### src/rtl/scan_scheduler.sv
`timescale 1ns/1ps
// Scan scheduler: walks one LiDAR scan beam by beam, skips out-of-range samples
// and hands each valid beam (range, angle) to a busy/start handshaked ray tracer.
module scan_scheduler #(
  parameter int unsigned N_BEAMS = 360,
  parameter int unsigned ADDR_W  = 9
) (
  input  logic              clock,
  input  logic              reset,
  input  logic              scan_start,
  input  logic [31:0]       angle_min,
  input  logic [31:0]       angle_step,
  input  logic [31:0]       range_max,
  output logic [ADDR_W-1:0] scan_addr,
  input  logic [31:0]       scan_rdata,
  input  logic              bres_busy,
  output logic              bres_start,
  output logic [31:0]       bres_magnitude,
  output logic [31:0]       bres_angle,
  output logic              busy,
  output logic              scan_done,
  output logic [ADDR_W:0]   beams_traced
);

  localparam int unsigned CNT_W  = ADDR_W + 1;
  localparam int unsigned DATA_W = 32;

  localparam logic [2:0] S_IDLE    = 3'd0;
  localparam logic [2:0] S_FETCH   = 3'd1;
  localparam logic [2:0] S_CHECK   = 3'd2;
  localparam logic [2:0] S_LAUNCH  = 3'd3;
  localparam logic [2:0] S_WAIT_HI = 3'd4;
  localparam logic [2:0] S_WAIT_LO = 3'd5;
  localparam logic [2:0] S_DONE    = 3'd6;

  logic [2:0]        r_state,  w_state;
  logic [ADDR_W-1:0] r_idx,    w_idx;
  logic              r_start,  w_start;
  logic [DATA_W-1:0] r_mag,    w_mag;
  logic [DATA_W-1:0] r_angle,  w_angle;
  logic              r_busy,   w_busy;
  logic              r_done,   w_done;
  logic [CNT_W-1:0]  r_traced, w_traced;
  logic [DATA_W-1:0] r_step,   w_step;
  logic [DATA_W-1:0] r_rmax,   w_rmax;

  logic w_valid;
  logic w_last;
  logic w_advance;

  assign w_valid = (scan_rdata != '0) && (scan_rdata <= r_rmax);
  assign w_last  = (r_idx == ADDR_W'(N_BEAMS - 1));

  // Next-state and next-output logic; every output is registered below.
  always_comb begin
    w_state   = r_state;
    w_idx     = r_idx;
    w_start   = 1'b0;
    w_mag     = r_mag;
    w_angle   = r_angle;
    w_busy    = r_busy;
    w_done    = 1'b0;
    w_traced  = r_traced;
    w_step    = r_step;
    w_rmax    = r_rmax;
    w_advance = 1'b0;

    case (r_state)
      S_IDLE: begin
        if (scan_start) begin
          w_angle  = angle_min;
          w_step   = angle_step;
          w_rmax   = range_max;
          w_idx    = '0;
          w_traced = '0;
          w_busy   = 1'b1;
          w_state  = S_FETCH;
        end
      end
      S_FETCH: w_state = S_CHECK;
      S_CHECK: begin
        if (w_valid) begin
          w_mag   = scan_rdata;
          w_state = S_LAUNCH;
        end else begin
          w_advance = 1'b1;
        end
      end
      S_LAUNCH: begin
        if (!bres_busy) begin
          w_start  = 1'b1;
          w_traced = r_traced + CNT_W'(1);
          w_state  = S_WAIT_HI;
        end
      end
      S_WAIT_HI: begin
        if (bres_busy) w_state = S_WAIT_LO;
      end
      S_WAIT_LO: begin
        if (!bres_busy) w_advance = 1'b1;
      end
      S_DONE:  w_state = S_IDLE;
      default: w_state = S_IDLE;
    endcase

    // Shared beam-advance step for skipped and completed beams.
    if (w_advance) begin
      if (w_last) begin
        w_done  = 1'b1;
        w_busy  = 1'b0;
        w_state = S_DONE;
      end else begin
        w_idx   = r_idx + ADDR_W'(1);
        w_angle = r_angle + r_step;
        w_state = S_FETCH;
      end
    end
  end

  always_ff @(posedge clock) begin
    if (!reset) begin
      r_state  <= S_IDLE;
      r_idx    <= '0;
      r_start  <= 1'b0;
      r_mag    <= '0;
      r_angle  <= '0;
      r_busy   <= 1'b0;
      r_done   <= 1'b0;
      r_traced <= '0;
      r_step   <= '0;
      r_rmax   <= '0;
    end else begin
      r_state  <= w_state;
      r_idx    <= w_idx;
      r_start  <= w_start;
      r_mag    <= w_mag;
      r_angle  <= w_angle;
      r_busy   <= w_busy;
      r_done   <= w_done;
      r_traced <= w_traced;
      r_step   <= w_step;
      r_rmax   <= w_rmax;
    end
  end

  assign scan_addr      = r_idx;
  assign bres_start     = r_start;
  assign bres_magnitude = r_mag;
  assign bres_angle     = r_angle;
  assign busy           = r_busy;
  assign scan_done      = r_done;
  assign beams_traced   = r_traced;

endmodule

### config.mk
export PLATFORM = asap7
export DESIGN_NAME = scan_scheduler
export DESIGN_NICKNAME = d
export VERILOG_FILES = /design/src/rtl/scan_scheduler.sv
export SDC_FILE = /design/constraint.sdc
export NUM_CORES = 1
export LEC_CHECK = 0
export ABC_AREA = 1
export BUFFER_PORTS_ARGS = -buffer_cell BUFx2_ASAP7_75t_R
export CORE_MARGIN = 1
export CORE_UTILIZATION = 48
export CORNER = TC
export DETAILED_ROUTE_END_ITERATION = 10
export GPL_ROUTABILITY_DRIVEN = 0
export PLACE_DENSITY = 0.8
export SLEW_MARGIN = 20
export SYNTH_ARGS = -nofsm -noshare
export SYNTH_HDL_FRONTEND = slang
export SYNTH_SLANG_ARGS = --single-unit
### constraint.sdc
# times in ps, capacitances in fF
create_clock -name clock -period 332 [get_ports clock]
set_input_delay 16.6 -clock clock [delete_from_list [all_inputs] [get_ports clock]]
set_output_delay 16.6 -clock clock [all_outputs]
set_load 1 [all_outputs]
### Yosys cells after proc, flatten, opt, wreduce, memory -nomap -nowiden

Cells that the tools add are included.

| word-level totals | value |
|---|---|
| word-level logic and storage cells | 63 |
| register bits after elaboration | 153 |

| operators by class | value |
|---|---|
| equal/unequal tests | 13 |
| reductions and logical operators | 10 |
| $lt $le $gt $ge | 1 |
| add/sub/neg operators | 3 |
| muxes and demuxes | 26 |

Operators with widths:

| kind | number |
|---|---|
| $mux W32 | 4 |
| $mux W9 | 4 |
| $add A32 B32 Y32 | 1 |
| $le A32 B32 Y1 | 1 |
| $reduce_bool A32 Y1 | 1 |
| $mux W10 | 2 |
| $pmux W10 S2 | 1 |
| $mux W3 | 6 |
| $pmux W3 S6 | 1 |
| $ne A3 B3 Y1 const B | 4 |
| $add A10 B1 Y10 const B | 1 |
| $add A9 B1 Y9 const B | 1 |
| $eq A9 B9 Y1 const B | 1 |
| $reduce_and A2 Y1 | 4 |
| $mux W1 | 7 |
| $eq A3 B2 Y1 const B | 2 |
| $eq A3 B3 Y1 const B | 2 |
| $ne A2 B2 Y1 const B | 3 |
| $reduce_and A5 Y1 | 1 |
| $eq A3 B1 Y1 const B | 1 |
| $logic_not A3 Y1 | 1 |
| $reduce_and A3 Y1 | 1 |
| $pmux W1 S2 | 1 |
| $reduce_bool A2 Y1 | 1 |
| $logic_and A1 B1 Y1 | 1 |

### Longest topological paths before layout

Gate-level depths: netlist of run 1.

| depth | value |
|---|---|
| depth after elaboration | 6 |
| gate-level depth with buffers | 15 |
| depth with buffers taken out | 14 |

### Worst setup path before layout of run 1

No wires, ideal clock.

| timing | value |
|---|---|
| path kind | flip-flop to flip-flop |
| start point | register r_rmax[31] |
| end point | register r_angle[1], in the netlist bres_angle[1] |
| stages on the path, launching flop included | 14 |
| setup slack | -21.9 ps |
| arrival time | 333.5 ps |
| clock period less this slack | 353.9 ps |
| buffers on the path | 1 |
| cell sequence | DFFHQNx1 > XNOR2x2 > NOR2x2 > NAND2x2 > NOR2x2 > NAND2x2 > NOR3x2 > INVx2 > OAI21x1 > AOI21x1 > OAI21x1 > BUFx6f > AND2x2 > NOR2x2 |

| on the way | value |
|---|---|
| word-level cells in the longest chain between the ends | 5 |

Ends and longest elaborated chain:

| what | line | source |
|---|---|---|
| start, declared | 45 | `logic [DATA_W-1:0] r_rmax, w_rmax;` |
| start signal, assigned | 142 | `r_rmax <= w_rmax;` |
| $le A32 B32 Y1 | 51 | `assign w_valid = (scan_rdata != '0) && (scan_rdata <= r_rmax);` |
| $logic_and A1 B1 Y1 | 51 |  |
| $mux W1 | 82 | `if (w_valid) begin` |
| $pmux W1 S2 | 68 | `case (r_state)` |
| $mux W32 | 107 | `if (w_advance) begin` |
| end signal, assigned | 137 | `r_angle <= w_angle;` |
| end, declared | 40 | `logic [DATA_W-1:0] r_angle, w_angle;` |

No other way between the ends.
A chain may end at the register's enable or synchronous reset.

### Worst setup path in the final report of run 1

| timing | value |
|---|---|
| start point | register r_rmax[23] |
| end point | register r_mag[7], in the netlist bres_magnitude[7] |

| on the way | value |
|---|---|
| word-level cells in the longest chain between the ends | 3 |

Ends and longest elaborated chain:

| what | line | source |
|---|---|---|
| $le A32 B32 Y1 | 51 |  |
| $logic_and A1 B1 Y1 | 51 |  |
| $reduce_and A2 Y1 (no line) | - |  |
| end signal, assigned | 136 | `r_mag <= w_mag;` |
| end, declared | 39 | `logic [DATA_W-1:0] r_mag, w_mag;` |

No other way between the ends.

==> results.ini, run 1 <==
[global_routing]
grt_usage=0.129
grt_pass1_vias=14000
overflow=0
grt_first_pass_wirelength_um=6790
grt_max_degree=48

[detailed_routing]
wl_per_cell_um=2.03
drt_iter0_markers=186
drc=0
wirelength_um=4330
ant_nets=0
firstDrtPassIters=4
viasPerCell=6.62
vias=14100

[logic_synthesis]
synth_most_common_cell=INVx1
synth_common_cells=INVx1, DFFHQNx1, NAND2x1, NOR2x1, OAI21x1
yosysWarnings=1
synthDistinctLibCells=37
netlist_top_cells_area=DFFHQNx1, NAND2x1, OAI21x1
async_reset_ff_frac=0
synth_top_area_cell=DFFHQNx1
yosys.area.top_type_share=0.283
synth_seq_cells=153
syn_inst=1326
synth_ff_type=DFFHQNx1
netlist_area_um2=158
synth_nets=1459
avgSynthCellArea_um2=0.119
ys_seq_area_frac=0.283

[clock_network]
cts_tree=built
clk_latency_ps=88
clock_sinks=153
cts_buffer_depth=2
clk_pin_slew_ps=19
cts_htree_levels=4
cts_made_buffers=17
root_buffer=BUFx4

[cells_and_area]
antennaDiodeCount=0
layout.cells.non_filler=2134
num-fill-cells=1397
area_growth_syn_to_layout_pct=40.3
drive_above_1_share=0.503
nets=2122
utilization=0.688

[sta]
slew_violations=0
tns_ps=-590
maxSlewHeadroom=0.516
setup_slack_ps=-15.1
setup_violations=71
tightest_slew_ps=155
hold_viol=0
period_minus_slack_ps=347
clock_skew_ps=6.91
period_share=1.05
fmax_mhz=2880
rsz0062_at_grt=true

[critical_path]
r2r_setup_slack_ps=-15
path_buf_inv=3
worst_ep_required_time_ps=400
startpoint_type=flop
cpMaxStageDelayCell=DFFHQNx1
worst-setup-path-type=reg -> reg
crit_fanout=12
cp_cell_sequence=XNOR2x2, NOR2x2, NAND2x2, NOR2x1, NAND2x2, INVx1, OAI21x1, AOI21x1, OR3x1, BUFx6f, BUFx12f, NOR2x1, AOI211x1
cp-end-kind=flop
critPathArrivalTime_ps=415
crit_path_max_incr_delay_ps=59
path_delay_family=simple AND/OR/NAND/NOR gates

[floorplanning]
dieArea_um2=405
fp.coreArea_um2=321
fp.dieH_um=20.1
io_pins=218
rows=66
initial_core_util=0.490
fp.dieW_um=20.1

[place]
dpl_worst_slack_ps=-10.3
detailed_place_hpwl_um=2850
portBuffers=217
dp_cells=1748

[hold_path]
hold_path_class=in -> reg

[outcome]
violations=setup timing
status=finished with violations

[pwr]
vdd_ir_drop_max_mv=6.00
leakage_nw=212
power_density_nw_per_um2=15600

[run]
drv_cap=0

==> cell usage in the layout, fill, tap and decap left out, types with 2 or more instances in the layout <==
cell type,synthesis,layout
NOR2x2,14,16
NAND2x1,143,135
AOI21x1,100,100
OR4x1,4,4
OR2x2,3,3
INVx2,1,4
BUFx6f,3,19
INVx6,0,2
BUFx12f,0,6
AOI211x1,21,21
DFFHQNx1,153,153
AND4x1,2,2
NAND3x1,5,5
BUFx4f,1,5
NOR3x1,3,3
BUFx2,42,552
OR3x1,12,12
AND5x1,2,2
AND2x4,0,7
XOR2x2,66,66
NAND2x2,4,12
OA21x2,41,41
AND3x1,48,47
BUFx24,0,4
AND2x2,54,47
NOR2x1,137,135
BUFx10,0,18
BUFx3,11,121
MAJx2,9,9
OA211x2,39,39
OAI21x1,106,106
AO21x1,74,74
CKINVDCx5p33,0,4
INVx1,193,189
XNOR2x2,27,27
==> timing repair <==
action                                  4_1_cts  5_1_grt
endpoints found under the setup margin       69       85
hold endpoints to repair                    135        5
hold buffers                                330        5
gates resized for setup                      15       22
pin swaps                                     1       15
setup buffers                                 4       11
gates cloned                                  1        3
==> area by class of cell <==
| cell class | count | area (um2) | share of cell area |
|---|---|---|---|
| multi-input combinational | 921 | 101 | 0.456 |
| timing repair buffer | 702 | 55.8 | 0.252 |
| sequential | 153 | 44.6 | 0.202 |
| inverter | 194 | 8.59 | 0.0389 |
| clock buffer | 24 | 5.51 | 0.0249 |
| tap | 132 | 3.85 | 0.0174 |
| clock inverter | 8 | 1.97 | 0.00891 |
==> metal layers <==
layer | routed length (um) | share of wire | global-route usage
M6 | 0 | 0 | 0
M5 | 155 | 0.036 | 0.0355
M4 | 412 | 0.095 | 0.0322
M3 | 2310 | 0.53 | 0.290
M7 | 0 | 0 | 0
M2 | 1450 | 0.33 | 0.264
==> tightest hold or removal path, cell delays in order <==
cell and delay [ps]:
BUFx2 15, BUFx2 17, AND3x1 15, AO21x1 19
OAI21x1 12, NOR2x1 9
==> final timing paths <==
path                 startpoint                 end  cells after the start
min                angle_min[6]       bres_angle[6]                      6
min reg2reg  bres_magnitude[25]  bres_magnitude[25]                      1
max reg2reg          r_rmax[23]   bres_magnitude[7]                     13
max                  r_rmax[23]   bres_magnitude[7]                     13
==> power breakdown <==
part           switching, mW  internal, mW  leakage, nW
clock                  0.253         0.369         9.59
combinational          0.946         0.967          168
sequential             0.128         0.792         34.2
==> state kept, by name, summed over array words and instances, names as in the netlist <==
name            count
beams_traced       10
busy                1
r_state             3
bres_start          1
bres_magnitude     32
r_step             32
bres_angle         32
scan_done           1
r_rmax             32
scan_addr           9
==> stage by stage <==
stage	total power [mW]	hold slack (ps)	area (um2)
after floorplan	2.26	23.6	159
after global placement	2.61	43.3	186
after detailed placement	2.63	43.4	186
after CTS	3.38	0.0558	218
after global routing	3.56	0.617	221
final	3.45	4.65	221
==> kinds of logic (layout without fill, tap and decap cells) <==
| group | after synthesis | count (layout) | synth area share |
|---|---|---|---|
| and+or+nand+nor | 432 | 432 | 0.252 |
| xor gates and xnor gates | 94 | 94 | 0.0958 |
| AOI/OAI and AO/OA | 385 | 385 | 0.276 |
| adders and majority gates | 10 | 10 | 0.00879 |
| buffers and inverters | 252 | 928 | 0.0837 |
| DFF | 153 | 153 | 0.283 |
(Power assumes the default switching activity.)
==> inputs of run 2 (changes only) <==
--- a/config.mk
+++ b/config.mk
@@ -5,14 +5,13 @@
 export SDC_FILE = /design/constraint.sdc
 export NUM_CORES = 1
 export LEC_CHECK = 0
-export ABC_AREA = 1
-export BUFFER_PORTS_ARGS = -buffer_cell BUFx2_ASAP7_75t_R
 export CORE_MARGIN = 1
 export CORE_UTILIZATION = 48
 export CORNER = TC
 export DETAILED_ROUTE_END_ITERATION = 10
+export DONT_BUFFER_PORTS = 1
 export GPL_ROUTABILITY_DRIVEN = 0
-export PLACE_DENSITY = 0.8
+export PLACE_DENSITY = 0.74
 export SLEW_MARGIN = 20
 export SYNTH_ARGS = -nofsm -noshare
 export SYNTH_HDL_FRONTEND = slang
==> run 2 against run 1 <==
  * The flow finishes with violations (hold timing, setup timing)
  * Wire length down 7.9%
  * Hold slack worse by 67 ps
  * Sequential power increased by 4.1%
  * Global-route usage is 0.40 points lower
  * Sequential cell count stayed put
  * Clock skew increased by 0.38 ps
  * Worst setup slack got worse by 78 ps
  * Design area decreased by 11%
  * Non-clock buffer count down 157
  * Critical endpoint is now bres_magnitude[19]
  * Highest routed layer unchanged
==> results.ini, run 2 <==
[pwr]
power.internal_mw=2.21  ; was 2.13 mW
seq_power_share=0.282  ; was 0.266
vdd_ir_drop_max_mv=8.25  ; was 6.00 mV
power_density_nw_per_um2=17400  ; was 15600 nW/um2
power.total_mw=3.40  ; was 3.45 mW
combPwrFrac=0.548  ; was 0.554
leakage_nw=202  ; was 212 nW
p_sw_frac=0.350  ; was 0.384
p_clk_frac=0.170  ; was 0.180
p_sw_mw=1.19  ; was 1.33 mW

[clock_network]
cts_buffer_depth=2  ; unchanged
clk_pin_slew_ps=19  ; about the same
cts_made_buffers=17  ; unchanged
clk_latency_ps=89  ; was 88 ps
root_buffer=BUFx4  ; unchanged
clock_sinks=153  ; unchanged
cts_htree_levels=4  ; unchanged
cts_tree=built  ; unchanged

[critical_path]
startpoint_type=flop  ; unchanged
cp_cell_sequence=OR2x2, OA211x2, OA211x2, AO221x1, AO221x2, OA21x2, OR5x2, BUFx6f, BUFx10, NAND2x1, OA211x2  ; was XNOR2x2, NOR2x2, NAND2x2, NOR2x1, NAND2x2, INVx1, OAI21x1, AOI21x1, OR3x1, BUFx6f, BUFx12f, NOR2x1, AOI211x1
critPathArrivalTime_ps=499  ; was 415 ps
path_buf_inv=2  ; was 3
path_delay_family=compound AO/OA/AOI/OAI gates  ; was simple AND/OR/NAND/NOR gates
cp_common_cell=OA211x2
crit_path_max_incr_delay_ps=64  ; was 59 ps
worst-setup-path-type=reg -> reg  ; unchanged
cp-end-kind=flop  ; unchanged
crit_fanout=9  ; was 12
worst_ep_required_time_ps=406  ; was 400 ps
cpMaxStageDelayCell=DFFHQNx1  ; unchanged

[cells_and_area]
seq_area_um2=44.6  ; unchanged
num-fill-cells=1267  ; was 1397
final_cell_mix=BUFx2, BUFx3, DFFHQNx1, OA211x2, NAND2x1  ; was BUFx2, INVx1, DFFHQNx1, NOR2x1, NAND2x1
nets=1758  ; was 2122
drive_above_1_share=0.622  ; was 0.503
multi_input_area_um2=90.3  ; was 101 um2
stdcell_area_um2=196  ; was 221 um2
antennaDiodeCount=0  ; unchanged
layout.cells.most_common=BUFx2  ; unchanged
area_growth_syn_to_layout_pct=36.3  ; was 40.3%

[sta]
hold_viol=126  ; was 0
period_minus_slack_ps=425  ; was 347 ps
maxSlewHeadroom=0.519  ; was 0.516
tightest_slew_ps=154  ; was 155 ps
fmax_mhz=2350  ; was 2880 MHz
slew_violations=0  ; unchanged
rsz0062_at_grt=true  ; unchanged
period_share=1.28  ; was 1.05
clock_skew_ps=7.29  ; was 6.91 ps
setup_slack_ps=-92.8  ; was -15.1 ps
setup_violations=79  ; was 71
hold-worst-slack_ps=-62.2  ; was 4.65 ps

[floorplanning]
initial_core_util=0.490  ; about the same
fp.dieH_um=19.3  ; was 20.1 um
fp.coreArea_um2=293  ; was 321 um2
fp.dieW_um=19.3  ; was 20.1 um
dieArea_um2=372  ; was 405 um2
rows=63  ; was 66
io_pins=218  ; unchanged

[logic_synthesis]
synth_seq_cells=153  ; unchanged
synthDistinctLibCells=47  ; was 37
synth_top_area_cell=DFFHQNx1  ; unchanged
async_reset_ff_frac=0  ; unchanged
synth_most_common_cell=DFFHQNx1  ; was INVx1
syn_inst=1130  ; was 1326
netlist_area_um2=144  ; was 158 um2
yosys.area.top_type_share=0.311  ; was 0.283
synth_common_cells=DFFHQNx1, NAND2x1, OA211x2, INVx1, XOR2x2  ; was INVx1, DFFHQNx1, NAND2x1, NOR2x1, OAI21x1
synth_ff_type=DFFHQNx1  ; unchanged
netlist_top_cells_area=DFFHQNx1, OA211x2, NAND2x1  ; was DFFHQNx1, NAND2x1, OAI21x1
ys_seq_area_frac=0.311  ; was 0.283
synth_nets=1263  ; was 1459
yosysWarnings=1  ; unchanged
avgSynthCellArea_um2=0.127  ; was 0.119 um2

[place]
postPlaceCellArea_um2=160  ; was 186 um2
portBuffers=0  ; was 217
detailed_place_hpwl_um=2500  ; was 2850 um

[detailed_routing]
ant_nets=0  ; unchanged
drc=0  ; unchanged
vias=12900  ; was 14100
drt_iter0_markers=347  ; was 186
firstDrtPassIters=6  ; was 4
wl_per_cell_um=2.26  ; was 2.03 um
viasPerCell=7.30  ; was 6.62
wirelength_um=3990  ; was 4330 um

[run]
drv_cap=0  ; unchanged

[global_routing]
grt_usage=0.125  ; was 0.129
grt_first_pass_wirelength_um=5900  ; was 6790 um
grt_max_degree=157  ; was 48
overflow=0  ; unchanged
grt_pass1_vias=11800  ; was 14000

[outcome]
status=finished with violations  ; unchanged
violations=hold timing, setup timing  ; was setup timing

[hold_path]
hold_path_class=in -> reg  ; unchanged

run 2: cell type report:
| class | instances | share of cell area |
|---|---|---|
| Clock buffer | 22 | 0.0249 |
| Clock inverter | 10 | 0.00864 |
| Tap cell | 126 | 0.0188 |
| Sequential cell | 153 | 0.228 |
| Multi-Input combinational cell | 796 | 0.461 |
| Timing Repair Buffer | 545 | 0.233 |
| Inverter | 112 | 0.0251 |
run 2: worst reg2reg max path, stage by stage (launching register included):
cell      delay, ps
DFFHQNx1         64
OR2x2            30
OA211x2          35
OA211x2          32
AO221x1          34
AO221x2          39
OA21x2           25
OR5x2            52
BUFx6f           24
BUFx10           27
NAND2x1          19
OA211x2          29
run 2: cells by family after synthesis:
group | after synthesis | share of synthesized area
AOI/OAI and AO/OA | 301 | 0.248
xor gates and xnor gates | 87 | 0.0972
adders and majority gates | 34 | 0.0316
buffers and inverters | 184 | 0.0778
DFF | 153 | 0.311
and+or+nand+nor | 371 | 0.235
run 2: routing by layer:
metal  routed length, um  part of all wire  global-route usage
M6                     0                 0                   0
M2                  1360              0.34               0.259
M4                   475              0.12              0.0470
M5                   182             0.046              0.0384
M7                     0                 0                   0
M3                  1970              0.49               0.264
run 2: worst paths after layout:
check | from | to | slack (ps) | cells after the start
worst min-delay path | reset | bres_angle[3] | -62 | 1
worst min register to register | beams_traced[5] | beams_traced[6] | 69 | 2
worst max-delay path | r_rmax[1] | bres_magnitude[19] | -93 | 11
worst max register to register | r_rmax[1] | bres_magnitude[19] | -93 | 11
run 2: power groups by stage:
stage          logic, mW  clock network, mW  registers, mW
2_1_floorplan       1.27                  0          0.979
3_3_place_gp        1.65                  0          0.972
3_5_place_dp        1.66                  0          0.973
4_1_cts             1.79              0.580          0.954
5_1_grt             1.93              0.598          0.967
6_report            1.86              0.579          0.958
run 2: timing repair:
action	in CTS	in global routing
setup buffers	10	9
endpoints found under the setup margin	80	103
gates cloned	5	5
resized for setup	24	24
pin swaps	19	29
endpoints found under the hold margin	153	148
hold buffers	288	34
run 2: metrics by stage:
| step | std cells | setup WS [ps] | hold WS, ps | setup TNS, ps | utilization |
|---|---|---|---|---|---|
| 2_1_floorplan | 1130 | -65.0 | 27.4 | -4229 | - |
| 6_report | 1764 | -92.8 | -62.2 | -6026 | 0.668 |
| 3_3_place_gp | 1382 | -72.2 | 26.1 | -4753 | 0.548 |
| 3_5_place_dp | 1382 | -78.5 | 27.0 | -5218 | 0.548 |
| 4_1_cts | 1717 | -78.5 | -64.6 | -5291 | 0.652 |
| 5_1_grt | 1764 | -100 | -71.4 | -6658 | 0.668 |
==> inputs of run 3 (changes only) <==
--- a/config.mk
+++ b/config.mk
@@ -5,6 +5,7 @@
 export SDC_FILE = /design/constraint.sdc
 export NUM_CORES = 1
 export LEC_CHECK = 0
+export ABC_AREA = 1
 export CORE_MARGIN = 1
 export CORE_UTILIZATION = 48
 export CORNER = TC
==> run 3 against run 2 <==
  * The run still ends with hold timing, setup timing unresolved
  * First-iteration DRC count down 32%
  * Combinational power down 3%
  * Sequential power down 3.5%
  * Global-route usage down 0.99 points
  * Largest cell class unchanged
  * Register-to-register slack better by 72 ps
  * Worst setup slack better by 72 ps
  * Sequential share of layout area down 1.5 points
  * Count of clock-buffer cells in the layout up 2
  * Hold slack better by 0.44 ps
  * Final cell count up 12%
  * Clock power up 1%
  * Fmax up 20%
==> results.ini, run 3 (synthesis results as in run 1) <==
[outcome]
status=finished with violations  ; unchanged
violations=hold timing, setup timing  ; unchanged

[detailed_routing]
wl_per_cell_um=2.11  ; was 2.26 um
drc=0  ; unchanged
vias=13500  ; was 12900
firstDrtPassIters=4  ; was 6
drt_iter0_markers=235  ; was 347
wirelength_um=4180  ; was 3990 um
ant_nets=0  ; unchanged
viasPerCell=6.83  ; was 7.30

[sta]
hold-worst-slack_ps=-61.8  ; was -62.2 ps
hold_viol=78  ; was 126
setup_violations=76  ; was 79
clock_skew_ps=6.32  ; was 7.29 ps
slew_violations=0  ; unchanged
maxSlewHeadroom=0.476  ; was 0.519
fmax_mhz=2840  ; was 2350 MHz
period_minus_slack_ps=353  ; was 425 ps
setup_slack_ps=-20.6  ; was -92.8 ps
rsz0062_at_grt=true  ; unchanged
tightest_slew_ps=168  ; was 154 ps
period_share=1.06  ; was 1.28

[cells_and_area]
antennaDiodeCount=0  ; unchanged
nets=1973  ; was 1758
area_growth_syn_to_layout_pct=32.8  ; was 36.3%
drive_above_1_share=0.465  ; was 0.622
num-fill-cells=1325  ; was 1267
layout.cells.most_common=BUFx2  ; unchanged
final_cell_mix=BUFx2, INVx1, DFFHQNx1, NOR2x1, NAND2x1  ; was BUFx2, BUFx3, DFFHQNx1, OA211x2, NAND2x1

[critical_path]
crit_fanout=9  ; unchanged
worst-setup-path-type=reg -> reg  ; unchanged
path_delay_family=simple AND/OR/NAND/NOR gates  ; was compound AO/OA/AOI/OAI gates
critPathArrivalTime_ps=419  ; was 499 ps
worst_ep_required_time_ps=398  ; was 406 ps
crit_path_max_incr_delay_ps=64  ; about the same
cpMaxStageDelayCell=DFFHQNx1  ; unchanged
cp-end-kind=flop  ; unchanged
path_buf_inv=3  ; was 2
startpoint_type=flop  ; unchanged
cp_cell_sequence=NAND2x1, INVx1, NOR2x1, NAND2x1, NOR2x1, NAND2x2, AOI21x1, OAI21x1, AOI21x1, OR3x1, BUFx6f, BUFx3, NOR2x1, AOI211x1  ; was OR2x2, OA211x2, OA211x2, AO221x1, AO221x2, OA21x2, OR5x2, BUFx6f, BUFx10, NAND2x1, OA211x2
cp_common_cell=NOR2x1  ; was OA211x2

[clock_network]
clk_pin_slew_ps=17  ; was 19 ps
clock_sinks=153  ; unchanged
cts_made_buffers=17  ; unchanged
root_buffer=BUFx4  ; unchanged
cts_tree=built  ; unchanged
cts_buffer_depth=2  ; unchanged
clk_latency_ps=88  ; was 89 ps
cts_htree_levels=4  ; unchanged

[floorplanning]
fp.dieH_um=20.1  ; was 19.3 um
fp.dieW_um=20.1  ; was 19.3 um
dieArea_um2=405  ; was 372 um2
initial_core_util=0.490  ; about the same
io_pins=218  ; unchanged
fp.coreArea_um2=321  ; was 293 um2
rows=66  ; was 63

[place]
detailed_place_hpwl_um=2650  ; was 2500 um
portBuffers=0  ; unchanged
dpl_worst_slack_ps=-15.9  ; was -78.5 ps

[global_routing]
grt_usage=0.115  ; was 0.125
grt_pass1_vias=12400  ; was 11800
grt_max_degree=101  ; was 157
grt_first_pass_wirelength_um=6040  ; was 5900 um
overflow=0  ; unchanged

[pwr]
vdd_ir_drop_max_mv=5.45  ; was 8.25 mV
power_density_nw_per_um2=15800  ; was 17400 nW/um2
leakage_nw=197  ; was 202 nW

[run]
drv_cap=0  ; unchanged

[hold_path]
hold_path_class=in -> reg  ; unchanged

-- run 3: cell types whose count changed in the layout (fill, tap and decap cells not counted), moves of 39 or more --
cell,delta
AO21x1,+39
AOI21x1,+89
BUFx2,+104
BUFx3,-95
INVx1,+76
NOR2x1,+104
OA211x2,-98
OAI21x1,+91
-- run 3: path summary, 6_finish.rpt --
kind,startpoint,endpoint,depth (start not counted),slack (ps)
worst max-delay path,r_rmax[9],bres_magnitude[14],14,-21
worst min-delay path,reset,r_rmax[7],2,-62
worst max register to register,r_rmax[9],bres_magnitude[14],14,-21
worst min register to register,busy,busy,1,55
-- run 3: repair_timing --
| item | CTS | global route |
|---|---|---|
| resized for setup | 17 | 26 |
| pin swaps | 33 | 16 |
| hold buffers | 311 | 115 |
| endpoints found under the hold margin | 145 | 121 |
| setup buffers | 12 | 8 |
| setup endpoints to repair | 72 | 79 |
| gates cloned | 0 | 5 |
-- run 3: per-stage QoR --
stage | cells | instance area [um2] | total power, mW | util | setup TNS, ps
5_1_grt | 1984 | 209 | 3.40 | 0.651 | -1900
2_1_floorplan | 1326 | 159 | 2.26 | - | -311
6_report | 1984 | 209 | 3.31 | 0.651 | -873
3_3_place_gp | 1502 | 167 | 2.48 | 0.520 | -214
4_1_cts | 1856 | 199 | 3.19 | 0.618 | -320
3_5_place_dp | 1502 | 167 | 2.50 | 0.520 | -500
-- run 3: metal layers --
metal | share of wire | global-route usage | wire length [um] | vias to the layer above
M1 | - | - | - | 5306
M2 | 0.33 | 0.240 | 1370 | 7188
M3 | 0.53 | 0.245 | 2200 | 887
M4 | 0.11 | 0.0383 | 445 | 166
M5 | 0.040 | 0.0340 | 166 | 0
M6 | 0 | 0 | 0 | 0
M7 | 0 | 0 | 0 | -
-- run 3: power by group --
| group | leakage [nW] | internal, mW | switching [mW] |
|---|---|---|---|
| clock | 8.91 | 0.347 | 0.240 |
| sequential | 34.2 | 0.793 | 0.131 |
| combinational | 154 | 0.895 | 0.901 |
-- run 3: area by class of cell --
| class | count | area, um2 | share of cell area |
|---|---|---|---|
| Clock buffer | 24 | 5.28 | 0.0252 |
| Clock inverter | 7 | 1.36 | 0.00648 |
| Inverter | 194 | 8.62 | 0.0412 |
| Multi-Input combinational cell | 921 | 101 | 0.483 |
| Sequential cell | 153 | 44.6 | 0.213 |
| Tap cell | 132 | 3.85 | 0.0184 |
| Timing Repair Buffer | 553 | 44.5 | 0.213 |
